--- src/rtl/mem_port_arbiter_pkg.sv ---
// Shared constants and FSM encoding for the fetch/data memory port arbiter.
package mem_port_arbiter_pkg;

    localparam int XLEN         = 32;
    localparam int STARVE_CNT_W = 8;

    typedef enum logic [1:0] {
        ARB_IDLE  = 2'd0,
        ARB_OWN_I = 2'd1,
        ARB_OWN_D = 2'd2
    } arb_state_e;

endpackage

--- src/rtl/mem_port_arbiter_starve_cnt.sv ---
// Fetch starvation counter: counts denied fetch cycles, saturates, clears on a fetch grant,
// and flags when fetch must be allowed to win the next arbitration.
module arb_starve_cnt
    import mem_port_arbiter_pkg::*;
#(
    parameter int STARVE_MAX = 4
) (
    input  logic clk_i,
    input  logic rst_i,
    input  logic req_i,
    input  logic gnt_i,
    output logic starve_o
);

    logic [STARVE_CNT_W-1:0] cnt_q, cnt_d;

    always_comb begin
        cnt_d = cnt_q;
        if (gnt_i) begin
            cnt_d = '0;
        end else if (req_i && (cnt_q != {STARVE_CNT_W{1'b1}})) begin
            cnt_d = cnt_q + 1'b1;
        end
    end

    always_ff @(posedge clk_i or negedge rst_i) begin
        if (!rst_i) begin
            cnt_q <= '0;
        end else begin
            cnt_q <= cnt_d;
        end
    end

    // Registered count only, so the fetch grant never loops back combinationally.
    assign starve_o = (int'(cnt_q) >= STARVE_MAX);

endmodule

--- src/rtl/mem_port_arbiter.sv ---
// Single-port memory arbiter between fetch and data requesters, one access in flight.
// Define ARB_STARVE_GUARD_EN to build the fetch starvation guard; otherwise data always wins.
module mem_port_arbiter
    import mem_port_arbiter_pkg::*;
#(
    parameter int ADDR_W     = XLEN,
    parameter int DATA_W     = XLEN,
    parameter int STARVE_MAX = 4
) (
    input  logic                clk_i,
    input  logic                rst_i,
    input  logic                if_req_i,
    input  logic [ADDR_W-1:0]   if_addr_i,
    output logic                if_gnt_o,
    output logic                if_rvalid_o,
    output logic [DATA_W-1:0]   if_rdata_o,
    input  logic                d_req_i,
    input  logic                d_we_i,
    input  logic [ADDR_W-1:0]   d_addr_i,
    input  logic [DATA_W-1:0]   d_wdata_i,
    input  logic [DATA_W/8-1:0] d_be_i,
    output logic                d_gnt_o,
    output logic                d_rvalid_o,
    output logic [DATA_W-1:0]   d_rdata_o,
    output logic                mem_req_o,
    output logic                mem_we_o,
    output logic [ADDR_W-1:0]   mem_addr_o,
    output logic [DATA_W-1:0]   mem_wdata_o,
    output logic [DATA_W/8-1:0] mem_be_o,
    input  logic                mem_rvalid_i,
    input  logic [DATA_W-1:0]   mem_rdata_i
);

    arb_state_e state_q, state_d;
    logic       resp_i, resp_d;
    logic       arb_en, pick_i, pick_d;
    logic       starve_hit;

`ifdef ARB_STARVE_GUARD_EN
    arb_starve_cnt #(
        .STARVE_MAX (STARVE_MAX)
    ) u_starve_cnt (
        .clk_i    (clk_i),
        .rst_i    (rst_i),
        .req_i    (if_req_i),
        .gnt_i    (if_gnt_o),
        .starve_o (starve_hit)
    );
`else
    assign starve_hit = 1'b0;
`endif

    // A response is only meaningful while a port owns the memory; stray ones in IDLE drop out.
    assign resp_i = (state_q == ARB_OWN_I) && mem_rvalid_i;
    assign resp_d = (state_q == ARB_OWN_D) && mem_rvalid_i;

    // rst_i gating keeps every output low while reset is held, even with requests present.
    assign arb_en = rst_i && ((state_q == ARB_IDLE) || resp_i || resp_d);
    assign pick_i = arb_en && if_req_i && (starve_hit || !d_req_i);
    assign pick_d = arb_en && d_req_i && !pick_i;

    always_ff @(posedge clk_i or negedge rst_i) begin
        if (!rst_i) begin
            state_q <= ARB_IDLE;
        end else begin
            state_q <= state_d;
        end
    end

    always_comb begin
        state_d = state_q;
        case (state_q)
            ARB_IDLE: begin
                if (pick_d)      state_d = ARB_OWN_D;
                else if (pick_i) state_d = ARB_OWN_I;
            end
            ARB_OWN_I, ARB_OWN_D: begin
                if (resp_i || resp_d) begin
                    if (pick_d)      state_d = ARB_OWN_D;
                    else if (pick_i) state_d = ARB_OWN_I;
                    else             state_d = ARB_IDLE;
                end
            end
            default: state_d = ARB_IDLE;
        endcase
    end

    always_comb begin
        if_gnt_o    = pick_i;
        d_gnt_o     = pick_d;
        mem_req_o   = pick_i || pick_d;
        mem_we_o    = 1'b0;
        mem_addr_o  = '0;
        mem_wdata_o = '0;
        mem_be_o    = '0;
        if (pick_d) begin
            mem_we_o    = d_we_i;
            mem_addr_o  = d_addr_i;
            mem_wdata_o = d_wdata_i;
            mem_be_o    = d_be_i;
        end else if (pick_i) begin
            mem_addr_o  = if_addr_i;
            mem_be_o    = '1;
        end
        if_rvalid_o = resp_i;
        d_rvalid_o  = resp_d;
        if_rdata_o  = resp_i ? mem_rdata_i : '0;
        d_rdata_o   = resp_d ? mem_rdata_i : '0;
    end

endmodule

--- config.mk ---
export PLATFORM = ihp-sg13g2
export DESIGN_NAME = mem_port_arbiter
export DESIGN_NICKNAME = d
export VERILOG_FILES = /design/src/rtl/mem_port_arbiter_pkg.sv /design/src/rtl/mem_port_arbiter_starve_cnt.sv /design/src/rtl/mem_port_arbiter.sv
export SDC_FILE = /design/constraint.sdc
export NUM_CORES = 1
export LEC_CHECK = 0
export BUFFER_PORTS_ARGS = -buffer_cell sg13g2_buf_2
export CAP_MARGIN = 20
export CORE_MARGIN = 22
export CORE_UTILIZATION = 33
export DETAILED_ROUTE_END_ITERATION = 7
export PLACE_DENSITY = 0.95
export SLEW_MARGIN = 40
export SYNTH_ARGS = -nofsm -noshare
export SYNTH_HDL_FRONTEND = slang
export SYNTH_SLANG_ARGS = --single-unit
--- constraint.sdc ---
create_clock -name clk_i -period 2.4 [get_ports clk_i]
set_clock_uncertainty 0.2 [all_clocks]
set_input_delay 0.12 -clock clk_i [delete_from_list [all_inputs] [get_ports clk_i]]
set_output_delay 0.12 -clock clk_i [all_outputs]
set_load 0.02 [all_outputs]
==> results.md, run 1 <==
Setup path:
- The critical path arrival is 1550 ps.
- STA classifies the critical path endpoint as an output pin.
- The worst register-to-register path begins at state_q[1]$_DFFE_PN0P_.
- Setup slack on the worst reg-to-reg path comes out at 1590 ps.
- The most critical setup path has its startpoint at rst_i.
- The data required time of the critical path is 2080 ps.
- The launching element type of the critical path is an input port.
- Of all nets on the critical path, the largest fanout is 8.
- By startpoint and endpoint, the worst setup path is classified as input port to output pin.

Finish:
- Ranked by flip-flop count, first place goes to state_q.
- The count of fill cells added during filler insertion is 417.
- The fraction of layout cells with a size suffix above 1 is 52.2%.
- The register with the most flip-flops in the layout has 2 of them.
- 0 antenna diodes ended up in the layout.
- For this run, the share of the core covered by cells in the final layout is 67.4%.
- The area growth from synthesis to layout is 95.4%.
- The area used by multi-input combinational logic is 1910 um2.
- After the last flow step, the layout net total stands at 680.
- In the final layout, flip-flops and latches occupy 98.0 um2.
- The largest registers in the layout are state_q: 2 flops.
- Once layout is done, the placed cells without fillers occupy 4820 um2.

Synth:
- The library cell occupying the most area in the post-synthesis netlist is sg13g2_and2_1.
- The synthesized netlist contains 18 unique library cells.
- The number of nets handed over by synthesis was 391.
- The total standard cell area after synthesis is 2470 um2.
- Each instance of the synthesized netlist takes up on average 9.75 um2.
- The cell count after synthesis came out at 253.
- The share of synthesized area in the top cell type comes to 25.0%.
- After synthesis, the cell types taking the most area are sg13g2_and2_1, sg13g2_nor2_1, sg13g2_a22oi_1, sg13g2_buf_8, sg13g2_nand2_1.
- For this run, the number of Yosys warnings is 1.
- Summing the sequential cell areas from Yosys gives 3.98% of the chip area.
- The synthesized design contains 2 register bits.

CTS:
- The count of instances resized after the clock tree is built is 0.
- The cell sitting at the root of the clock tree is a sg13g2_buf_4.
- After clock tree synthesis, the clock-pin slew on the worst setup and hold paths is 20 ps.
- The later pin in the worst-skew pair is clocked with a latency of 150 ps.
- The clock drives 2 sinks.
- The longest clock path from root to sink contains 2 buffers.
- The clock tree from TritonCTS is done.
- The number of clock buffers added by TritonCTS is 3.
- In this run the number of H-tree levels came out at 1.

Floorplanning:
- The tap cell count is 0.
- The core footprint is 7150 um2.
- After floorplanning, the core was divided into 22 placement rows.
- 276 I/O pins were placed.
- The initial core utilization is 34.5%.
- The die covers 17000 um2.
- The die is 130 um wide.
- The chip height is 130 um.

Timing:
- The number of max-fanout violations in the final report was 0.
- Timing would allow up to 536 MHz.
- Counting I/O delays and the setup requirement, the final critical path takes 1870 ps.
- At the pin with the least slew margin, the transition time is 264 ps.
- The max-slew violation total from the final report is 0.
- Headroom to the max-slew limit came out at 89.5%.
- Adding up every negative setup slack in the final design gives 0 ps.
- The worst path uses 77.8% of the clock period.
- The worst hold slack after final layout is 56.7 ps.
- The setup violation total in the final timing report is 0.
- Setup repair after global routing left no endpoint under its margin.
- The hold violation count in the final report came to 0.

Routing:
- The count of vias placed by the detailed router is 2607.
- The routed design has 14.7 mm of wire.
- In this run the remaining antenna-violating nets after routing total 0.
- After detailed routing, the average wire length per cell comes to 27.2 um.
- The routed via count divided by cell count is 4.83.
- In the routed design, unresolved DRC markers number 0.
- The DRC violation total after the first TritonRoute iteration is 138.
- The detailed-router iteration count before antenna repair is 4.

Place:
- Routability-driven placement finished with a final weighted congestion of 0.665.
- Summing all placed instances gives a cell area of 4760 um2.
- Detailed placement finished with a half-perimeter wire length of 13.3 mm.
- The count of port buffers added during placement is 275.

Worst hold path:
- The worst hold path begins at mem_rvalid_i.
- The kind of path behind the tightest hold check is input port to register.

Power:
- For this design the ratio of total power to cell area is 106 nW/um2.
- VDD sags by at most 0.00127 V.
- The internal power is 269 uW.
- The relative contribution of the clock network to total power is 11.3%.
- The sequential group share of total power is 10.8%.
- Summed over all cells, the static leakage comes to 182 nW.
- The analysis attributes to net switching a power of 242 uW.
- Of the total power, combinational logic draws 77.9%.
- Net switching is 47.3% of the power.

GRT:
- The leftover overflow at the end of global routing is 0.
- The first global-routing pass estimated 20.2 mm of wire.
- The number of global-route vias before repair is 2541.
- The maximum number of pins on one net before global-route repair is 9.
- Global routing consumed, over all layers together, 11.1% of the routing resources.
- The initial antenna violation count was 0.

Flow run:
- The max-cap check violation count is 0.

Status:
- The run finished with clean final reports.
==> critical path, stage by stage <==
cell                  delay [ps]
sg13g2_dlygate4sd3_1         370
sg13g2_buf_2                 120
sg13g2_and2_1                 90
sg13g2_a22oi_1               220
sg13g2_buf_1                 220
sg13g2_buf_1                 210
sg13g2_nor2_1                 90
sg13g2_buf_2                 110
==> logic make-up (layout without fill, tap and decap cells) <==
| logic type | Yosys count | in the layout | synth area share [%] |
|---|---|---|---|
| and+or+nand+nor | 181 | 181 | 59.2 |
| buffers and inverters | 28 | 315 | 18.7 |
| DFF | 2 | 2 | 3.98 |
| AOI/OAI and AO/OA | 42 | 42 | 18.1 |
==> repair_timing <==
item	CTS	global route
hold endpoints to repair	3	0
hold buffers	1	0
setup buffers	0	0
==> cell type report <==
class,instances,area share [%]
clock buffer,3,0.904
timing repair buffer,311,57.4
inverter,1,0.113
sequential,2,2.03
multi-input combinational,223,39.6
==> layer usage <==
layer / routed length (um) / GRT usage [%] / vias up
Metal3: 7560 / 19.7 / 61
Metal4: 373 / 0.461 / 0
Metal2: 6770 / 24.7 / 1159
Metal1: - / - / 1387
Metal5: 0 / 0 / -
==> worst paths after layout <==
kind,cells past startpoint,endpoint
max in group asynchronous,2,state_q[1]$_DFFE_PN0P_
max reg2reg,3,state_q[1]$_DFFE_PN0P_
min reg2reg,1,state_q[0]$_DFFE_PN0P_
min in group asynchronous,2,state_q[0]$_DFFE_PN0P_
min,4,state_q[0]$_DFFE_PN0P_
max,8,mem_addr_o[15]
==> power by group through the flow <==
stage                     logic (mW)  clock network, mW  registers (mW)
after global placement         0.385                  0          0.0545
after detailed placement       0.394                  0          0.0553
after CTS                      0.396             0.0590          0.0551
after floorplan                0.236                  0          0.0542
final                          0.399             0.0579          0.0551
after global routing           0.427             0.0626          0.0556
==> per-stage QoR <==
stage          std cells  worst slack (ps)  power, mW
5_1_grt              540               465      0.545
3_3_place_gp         536               918      0.440
4_1_cts              540               590      0.510
3_5_place_dp         536               853      0.449
6_report             540               533      0.512
2_1_floorplan        253              1350      0.290
==> cells in the mapped netlist <==
cell type	number
sg13g2_nor2_1	71
sg13g2_and2_1	68
sg13g2_a22oi_1	34
sg13g2_nand2_1	34
sg13g2_buf_8	14
sg13g2_buf_2	9
sg13g2_a21oi_1	5
sg13g2_nor2b_1	4
sg13g2_buf_1	2
sg13g2_buf_4	2
sg13g2_dfrbpq_1	2
sg13g2_o21ai_1	2
sg13g2_a21oi_2	1
sg13g2_inv_1	1
sg13g2_nand2_2	1
sg13g2_nand3_1	1
sg13g2_nor2_2	1
sg13g2_nor2b_2	1
==> cell usage in the layout (no fill, tap or decap) <==
master,count
sg13g2_nand2_2,1
sg13g2_nor2_1,71
sg13g2_inv_1,1
sg13g2_buf_1,35
sg13g2_buf_4,3
sg13g2_nor2b_2,1
sg13g2_a22oi_1,34
sg13g2_dfrbpq_1,2
sg13g2_and2_1,68
sg13g2_buf_2,275
sg13g2_a21oi_2,1
sg13g2_nor2b_1,4
sg13g2_nand3_1,1
sg13g2_o21ai_1,2
sg13g2_dlygate4sd3_1,1
sg13g2_a21oi_1,5
sg13g2_nor2_2,1
sg13g2_nand2_1,34
Note: power is estimated with default switching activity, not from simulation.
==> inputs of run 2 (changes only) <==
--- a/config.mk
+++ b/config.mk
@@ -7,10 +7,11 @@
 export LEC_CHECK = 0
 export BUFFER_PORTS_ARGS = -buffer_cell sg13g2_buf_2
 export CAP_MARGIN = 20
+export CORE_ASPECT_RATIO = 0.5
 export CORE_MARGIN = 22
-export CORE_UTILIZATION = 33
+export CORE_UTILIZATION = 28
 export DETAILED_ROUTE_END_ITERATION = 7
-export PLACE_DENSITY = 0.95
+export PLACE_DENSITY = 0.86
 export SLEW_MARGIN = 40
 export SYNTH_ARGS = -nofsm -noshare
 export SYNTH_HDL_FRONTEND = slang
==> constraint.sdc (replaced) <==
create_clock -name clk_i -period 1.5 [get_ports clk_i]
set_clock_uncertainty 0.2 [all_clocks]
set_input_delay 0.075 -clock clk_i [delete_from_list [all_inputs] [get_ports clk_i]]
set_output_delay 0.075 -clock clk_i [all_outputs]
set_load 0.02 [all_outputs]
==> results.md, run 2 (synthesized netlist as in run 1, its figures left out) <==
Status:
- The run finished with clean final reports.

Floorplanning:
- The flow inserted 0 tap cells.
- The number of rows in the core area is 17.
- The initial core utilization is 29.0%.
- The core footprint is 8510 um2.
- The chip height is 110 um.
- The die width is 177 um.
- The die covers 19500 um2.
- In this run the count of I/O pins placed on the die edge is 276.

Routing:
- In the final routing, the length of wire on Metal2 measures 9.31 mm.
- The wire length reported by the detailed router is 15.0 mm.
- The DRC violation total after the first TritonRoute iteration is 117.
- In the routed design, unresolved DRC markers number 0.
- The routed length on Metal3 is 5.20 mm.
- In this run the remaining antenna-violating nets after routing total 0.
- In the routed layout, each cell is associated on average with a via count of 4.88.
- The detailed-router iteration count before antenna repair is 4.
- The detail-routed net length per standard cell is 27.5 um.
- The count of vias placed by the detailed router is 2668.
- The total Metal4 wirelength after detailed routing is 535 um.

Worst hold path:
- The worst hold path belongs to the class input port to register.

GRT:
- For this run, the total global-route usage over all layers was measured as 9.67%.
- The number of global-route vias before repair is 2577.
- The leftover overflow at the end of global routing is 0.
- The first-pass GRT wire length is 20.5 mm.
- Entering global routing, the biggest net connects 9 pins.
- The initial antenna violation count is 0.

CTS:
- TritonCTS built the clock tree.
- CTS built an H-tree with a depth of 1.
- In this run, post-CTS repair resized a total of 0 instances.
- In this run the post-CTS setup repair buffer count came out at 0.
- The later pin in the worst-skew pair is clocked with a latency of 150 ps.
- The number of hold buffers added after CTS was 2.
- The number of buffers inserted during clock tree synthesis is 3.
- No sink is reached through more buffers than the 2 on the longest clock path.
- The number of clock sinks seen by CTS is 2.
- After clock tree synthesis, the clock-pin slew on the worst setup and hold paths is 20 ps.
- Clock tree synthesis selected as its root buffer the cell sg13g2_buf_4.

Setup path:
- The peak fanout along the critical path is 8.
- STA classifies the critical path endpoint as an output pin.
- The worst setup path is launched from a register.
- The critical setup path kind is register to output pin.
- At the worst endpoint, the arrival time is 1100 ps.
- The data required time of the critical path is 1220 ps.

Power:
- The proportion of total power due to net switching is 46.8%.
- The power per cell area is 169 nW/um2.
- The share of total power dissipated in combinational logic is 78.5%.
- The relative contribution of the clock network to total power is 10.9%.
- Cell internal power was estimated by the tool at 440 uW.
- The largest vdd supply drop is 0.00254 V.
- The analysis attributes to cell leakage a power of 261 nW.
- The sequential group share of total power is 10.6%.
- In this run the power spent charging and discharging nets is 387 uW.

Timing:
- The setup TNS is 0 ps.
- The pin slew with the least headroom to its limit is 158 ps.
- The fmax is 726 MHz.
- The max-slew violation total from the final report is 0.
- The worst hold slack after final layout is 13.9 ps.
- The number of max-fanout violations in the final report is 0.
- In this run the tightest slew margin relative to its limit is 93.7%.
- Setup repair after global routing left no endpoint under its margin.
- The hold violation count in the final report was 0.
- Setup violations remaining at the end of the flow were counted as 0.
- The worst path needs 1380 ps of the cycle, external delays included.
- The share of the clock period used by the worst path is 91.8%.

Finish:
- The flip-flop count of the largest register, all copies and words added is 2.
- In the final layout, the multi-input gates occupy 1910 um2.
- The largest registers in the layout are state_q: 2 flops.
- Of the cells placed in the final design, the portion with a size suffix greater than 1 is 52.3%.
- The library cells used most frequently in the layout, excluding fill and tap cells, are sg13g2_buf_2, sg13g2_nor2_1, sg13g2_and2_1, sg13g2_buf_1.
- Cells fill 57.6% of the core in the end.
- The count of fill cells added during filler insertion is 537.
- The repair_antennas step left the layout with diodes totalling 0.
- The area growth from synthesis to layout is 98.7%.
- The number of nets in the layout is 687.
- Across the whole layout, storage elements account for 98.0 um2.
- The most common library cell in the layout ignoring fill and taps is sg13g2_buf_2.
- The register with the most flip-flops is state_q.

Place:
- The congestion estimate from routability-driven global placement came to 0.601.
- The count of buffers added on input and output ports is 275.
- The wire-length estimate of the detail-placed layout is 13.7 mm.

Flow run:
- The tool flagged a number of max-cap violations equal to 0.
-- run 2: cell types whose count changed in the layout (fill, tap and decap cells not counted) --
cell and delta:
sg13g2_buf_1 +2, sg13g2_buf_2 +3, sg13g2_buf_8 +1, sg13g2_dlygate4sd3_1 +1
-- run 2: worst paths after layout --
| kind | from | end | slack (ps) | depth (start not counted) |
|---|---|---|---|---|
| worst min register to register | state_q[0]$_DFFE_PN0P_ | state_q[1]$_DFFE_PN0P_ | 170 | 1 |
| worst max register to register | state_q[0]$_DFFE_PN0P_ | state_q[0]$_DFFE_PN0P_ | 710 | 3 |
| min in group asynchronous | rst_i | state_q[1]$_DFFE_PN0P_ | 340 | 2 |
| max in group asynchronous | rst_i | state_q[0]$_DFFE_PN0P_ | 740 | 2 |
| worst min-delay path | mem_rvalid_i | state_q[1]$_DFFE_PN0P_ | 10 | 4 |
| worst max-delay path | state_q[1]$_DFFE_PN0P_ | mem_addr_o[28] | 120 | 6 |
-- run 2: cell type report --
type / instances / share of cell area (%)
clock buffer: 3 / 0.889
sequential: 2 / 2.00
timing repair buffer: 318 / 58.1
multi-input combinational: 223 / 38.9
inverter: 1 / 0.111
-- run 2: per-layer routing --
layer / GRT usage (%) / vias up / share of wire (%)
Metal1: - / 1402 / -
Metal2: 28.4 / 1200 / 62
Metal3: 12.3 / 66 / 35
Metal4: 0 / 0 / 3.6
Metal5: 0 / - / 0
-- run 2: critical path: stages (launching register included) --
cell and delay (ps):
sg13g2_dfrbpq_1 240, sg13g2_nand2_2 90, sg13g2_a22oi_1 90, sg13g2_buf_1 170
sg13g2_buf_1 190, sg13g2_nor2_1 70, sg13g2_buf_2 100
-- run 2: power by group through the flow --
stage	sequential (mW)	combinational [mW]	clock, mW
floorplan	0.0868	0.378	0
global placement	0.0876	0.638	0
detailed placement	0.0882	0.644	0
CTS	0.0874	0.650	0.0907
global route	0.0881	0.699	0.0956
finish	0.0875	0.649	0.0901
-- run 2: per-stage QoR --
step / cell area (um2) / power (mW) / instances / setup slack [ps]
after CTS: 4900 / 0.828 / 547 / 125
after global placement: 4820 / 0.725 / 542 / 298
after global routing: 4900 / 0.882 / 547 / 13.3
after detailed placement: 4820 / 0.732 / 542 / 289
after floorplan: 2470 / 0.464 / 253 / 498
final: 4900 / 0.827 / 547 / 123
==> inputs of run 3 (changes only) <==
==> constraint.sdc (replaced) <==
create_clock -name clk_i -period 1.5 [get_ports clk_i]
set_clock_uncertainty 0.2 [all_clocks]
set_input_delay 0.15 -clock clk_i [delete_from_list [all_inputs] [get_ports clk_i]]
set_output_delay 0.15 -clock clk_i [all_outputs]
set_load 0.02 [all_outputs]
==> results.md, run 3 (synthesized netlist as in run 1, its figures left out) <==
Finish:
- In the layout the commonest cells are sg13g2_buf_2, sg13g2_nor2_1, sg13g2_and2_1, sg13g2_a22oi_1, sg13g2_nand2_1.
- In the final layout, the share of cells above drive strength 1 is 54.1%.
- Ranked by flip-flop count, first place goes to state_q.
- In the final layout, the registers with the most flip-flops are state_q: 2 flops.
- At the end of the flow, the number of nets in the layout was 683.
- The register with the most flip-flops in the layout has 2 of them.
- The total area of sequential cells is 98.0 um2.
- The count of fill cells added during filler insertion is 543.
- The most common library cell in the layout ignoring fill and taps is sg13g2_buf_2.
- The area used by multi-input combinational logic is 1910 um2.
- Relative to the synthesized area, the layout overhead comes to 99.4%.
- The antenna cell count is 0.
- The final core utilization is 57.8%.

Place:
- The sum of net half-perimeters after detailed placement is 13.8 mm.
- At the end of routability-driven placement, the weighted congestion stood at 0.613.
- The count of port buffers added during placement is 275.

Routing:
- The detail-routed net length per standard cell is 27.9 um.
- The count of vias placed by the detailed router is 2596.
- The wire length reported by the detailed router is 15.2 mm.
- The first routing iteration left 130 violations.
- For this run, design rule violations remaining after detail routing come to 0.
- The detailed-router iteration count before antenna repair is 4.
- In the routed layout, each cell is associated on average with a via count of 4.78.
- The remaining antenna violation count is 0.

Setup path:
- In this run the worst setup path begins at state_q[0]$_DFFE_PN0P_.
- The critical path in this run is classified as register to output pin.
- The endpoint identified for the worst register-to-register timing path is state_q[0]$_DFFE_PN0P_.
- Along the worst path, the maximum fanout reaches 8.
- For the worst flop-to-flop path, the logic depth is 3.
- The worst setup path is launched from a register.
- The startpoint identified for the worst register-to-register timing path is state_q[0]$_DFFE_PN0P_.
- The type of destination of the critical path is an output pin.
- At the worst endpoint, the required time is 1150 ps.
- The critical path arrival is 1070 ps.
- The reg2reg setup slack is 700 ps.

GRT:
- For this run, global-route usage on Metal3 was measured as 12.3%.
- In this run the most used layer during global routing was Metal2.
- In the global route stage, Metal4 resource usage came out at 0%.
- The number of global-route vias before repair is 2525.
- The first-pass GRT wire length is 20.3 mm.
- The overall routing resource usage is 9.71%.
- Global routing used 28.6% of the available Metal2 tracks.
- Entering global routing, the biggest net connects 9 pins.
- The total overflow left after global routing is 0.
- The initial antenna violation count is 0.

CTS:
- The clock tree from TritonCTS is done.
- For this design, the sink count on the clock tree is 2.
- The tree is rooted in a sg13g2_buf_4.
- The setup fix buffers added after clock tree synthesis is 0.
- The deepest level of the CTS H-tree is 1.
- The number of buffers inserted during clock tree synthesis is 3.
- Clock-pin slew was measured on the worst setup and hold paths at 20 ps.
- Hold repair after CTS inserted 0 buffers.
- At the later pin of the worst-skew pair, clock insertion delay measures 150 ps.
- The number of buffers on the longest clock path is 2.

Power:
- The leakage component of the power is 257 nW.
- The combinational share of power is 78.2%.
- The total power consumption of the routed design is 839 uW.
- The analysis attributes to net switching a power of 392 uW.
- Power spread over the standard cell area amounts to 171 nW/um2.
- The internal power of the cells totals 447 uW.
- The proportion of total power due to net switching is 46.7%.
- IR analysis of the VDD net gives a maximum drop of 0.00349 V.
- The sequential group share of total power is 10.5%.
- Per report_power, the clock group accounts for 11.3% of the total.

Timing:
- Based on the critical path, the design can be clocked at up to 706 MHz.
- The number of max-fanout violations in the final report was 0.
- The setup violation total in the final timing report is 0.
- The max-slew violation total from the final report is 0.
- Setup repair after global routing left no endpoint under its margin.
- The hold violation count in the final report is 0.
- Setup total negative slack on the finished layout was measured at 0 ps.
- The pin slew with the least headroom to its limit is 246 ps.
- The share of the clock period used by the worst path is 94.5%.
- Headroom to the max-slew limit came out at 90.2%.
- The worst hold slack after final layout is 19.5 ps.
- The minimum clock period after layout is 1420 ps.

Floorplanning:
- The chip height is 110 um.
- During I/O placement, the number of pins put on the boundary was 276.
- The core footprint is 8510 um2.
- The die width is 177 um.
- The floorplan has 17 rows.
- The tap cell count is 0.
- The die covers 19500 um2.
- The initial core utilization is 29.0%.

Worst hold path:
- The kind of path behind the tightest hold check is input port to async pin.

Flow run:
- The max-cap check violation count is 0.

Status:
- The run finished with clean final reports.
[run 3: cell count changes in the layout (fill, tap and decap cells not counted)]
cell / change
sg13g2_buf_1: -9
sg13g2_buf_2: +3
sg13g2_buf_8: +3
sg13g2_dlygate4sd3_1: -2
sg13g2_and2_1: -1
sg13g2_and2_2: +1
sg13g2_buf_4: +1
[run 3: through the flow]
step	cells	area, um2	worst slack (ps)
5_1_grt	543	4920	3.65
6_report	543	4920	82.8
2_1_floorplan	253	2470	423
3_3_place_gp	540	4860	223
4_1_cts	543	4900	51.9
3_5_place_dp	540	4860	178
[run 3: repair_timing]
item | 4_1_cts | 5_1_grt
resized for setup | 0 | 7
hold endpoints to repair | 0 | 0
setup endpoints to repair | 0 | 47
[run 3: critical path, stage by stage, from the launching register on]
cell             delay (ps)
sg13g2_dfrbpq_1         250
sg13g2_nor2_2            80
sg13g2_a22oi_1          120
sg13g2_buf_4            150
sg13g2_buf_1            150
sg13g2_nor2_1            70
sg13g2_buf_2            110
[run 3: cell type report]
type,instances,area share (%)
multi-input combinational,223,38.8
inverter,1,0.111
timing repair buffer,314,58.2
clock buffer,3,0.886
sequential,2,1.99
[run 3: worst max-delay path by stage]
stage                     end  depth (start not counted)
2_1_floorplan  mem_addr_o[12]                          5
3_3_place_gp      mem_be_o[1]                          7
3_5_place_dp    if_rdata_o[0]                          6
4_1_cts         if_rdata_o[0]                          5
5_1_grt        mem_addr_o[21]                          6
6_report       mem_addr_o[14]                          6
[run 3: power by group through the flow]
stage / sequential [mW] / clock (mW) / combinational [mW]
floorplan: 0.0868 / 0 / 0.378
global placement: 0.0878 / 0 / 0.643
detailed placement: 0.0885 / 0 / 0.652
finish: 0.0879 / 0.0947 / 0.656
global route: 0.0888 / 0.103 / 0.704
CTS: 0.0877 / 0.0973 / 0.655
[run 3: layer usage]
metal / share of wire, % / up-vias / routed length (um)
Metal5: 0 / - / 0
Metal4: 4.1 / 0 / 620
Metal3: 34 / 57 / 5210
Metal2: 62 / 1144 / 9340
Metal1: - / 1395 / -
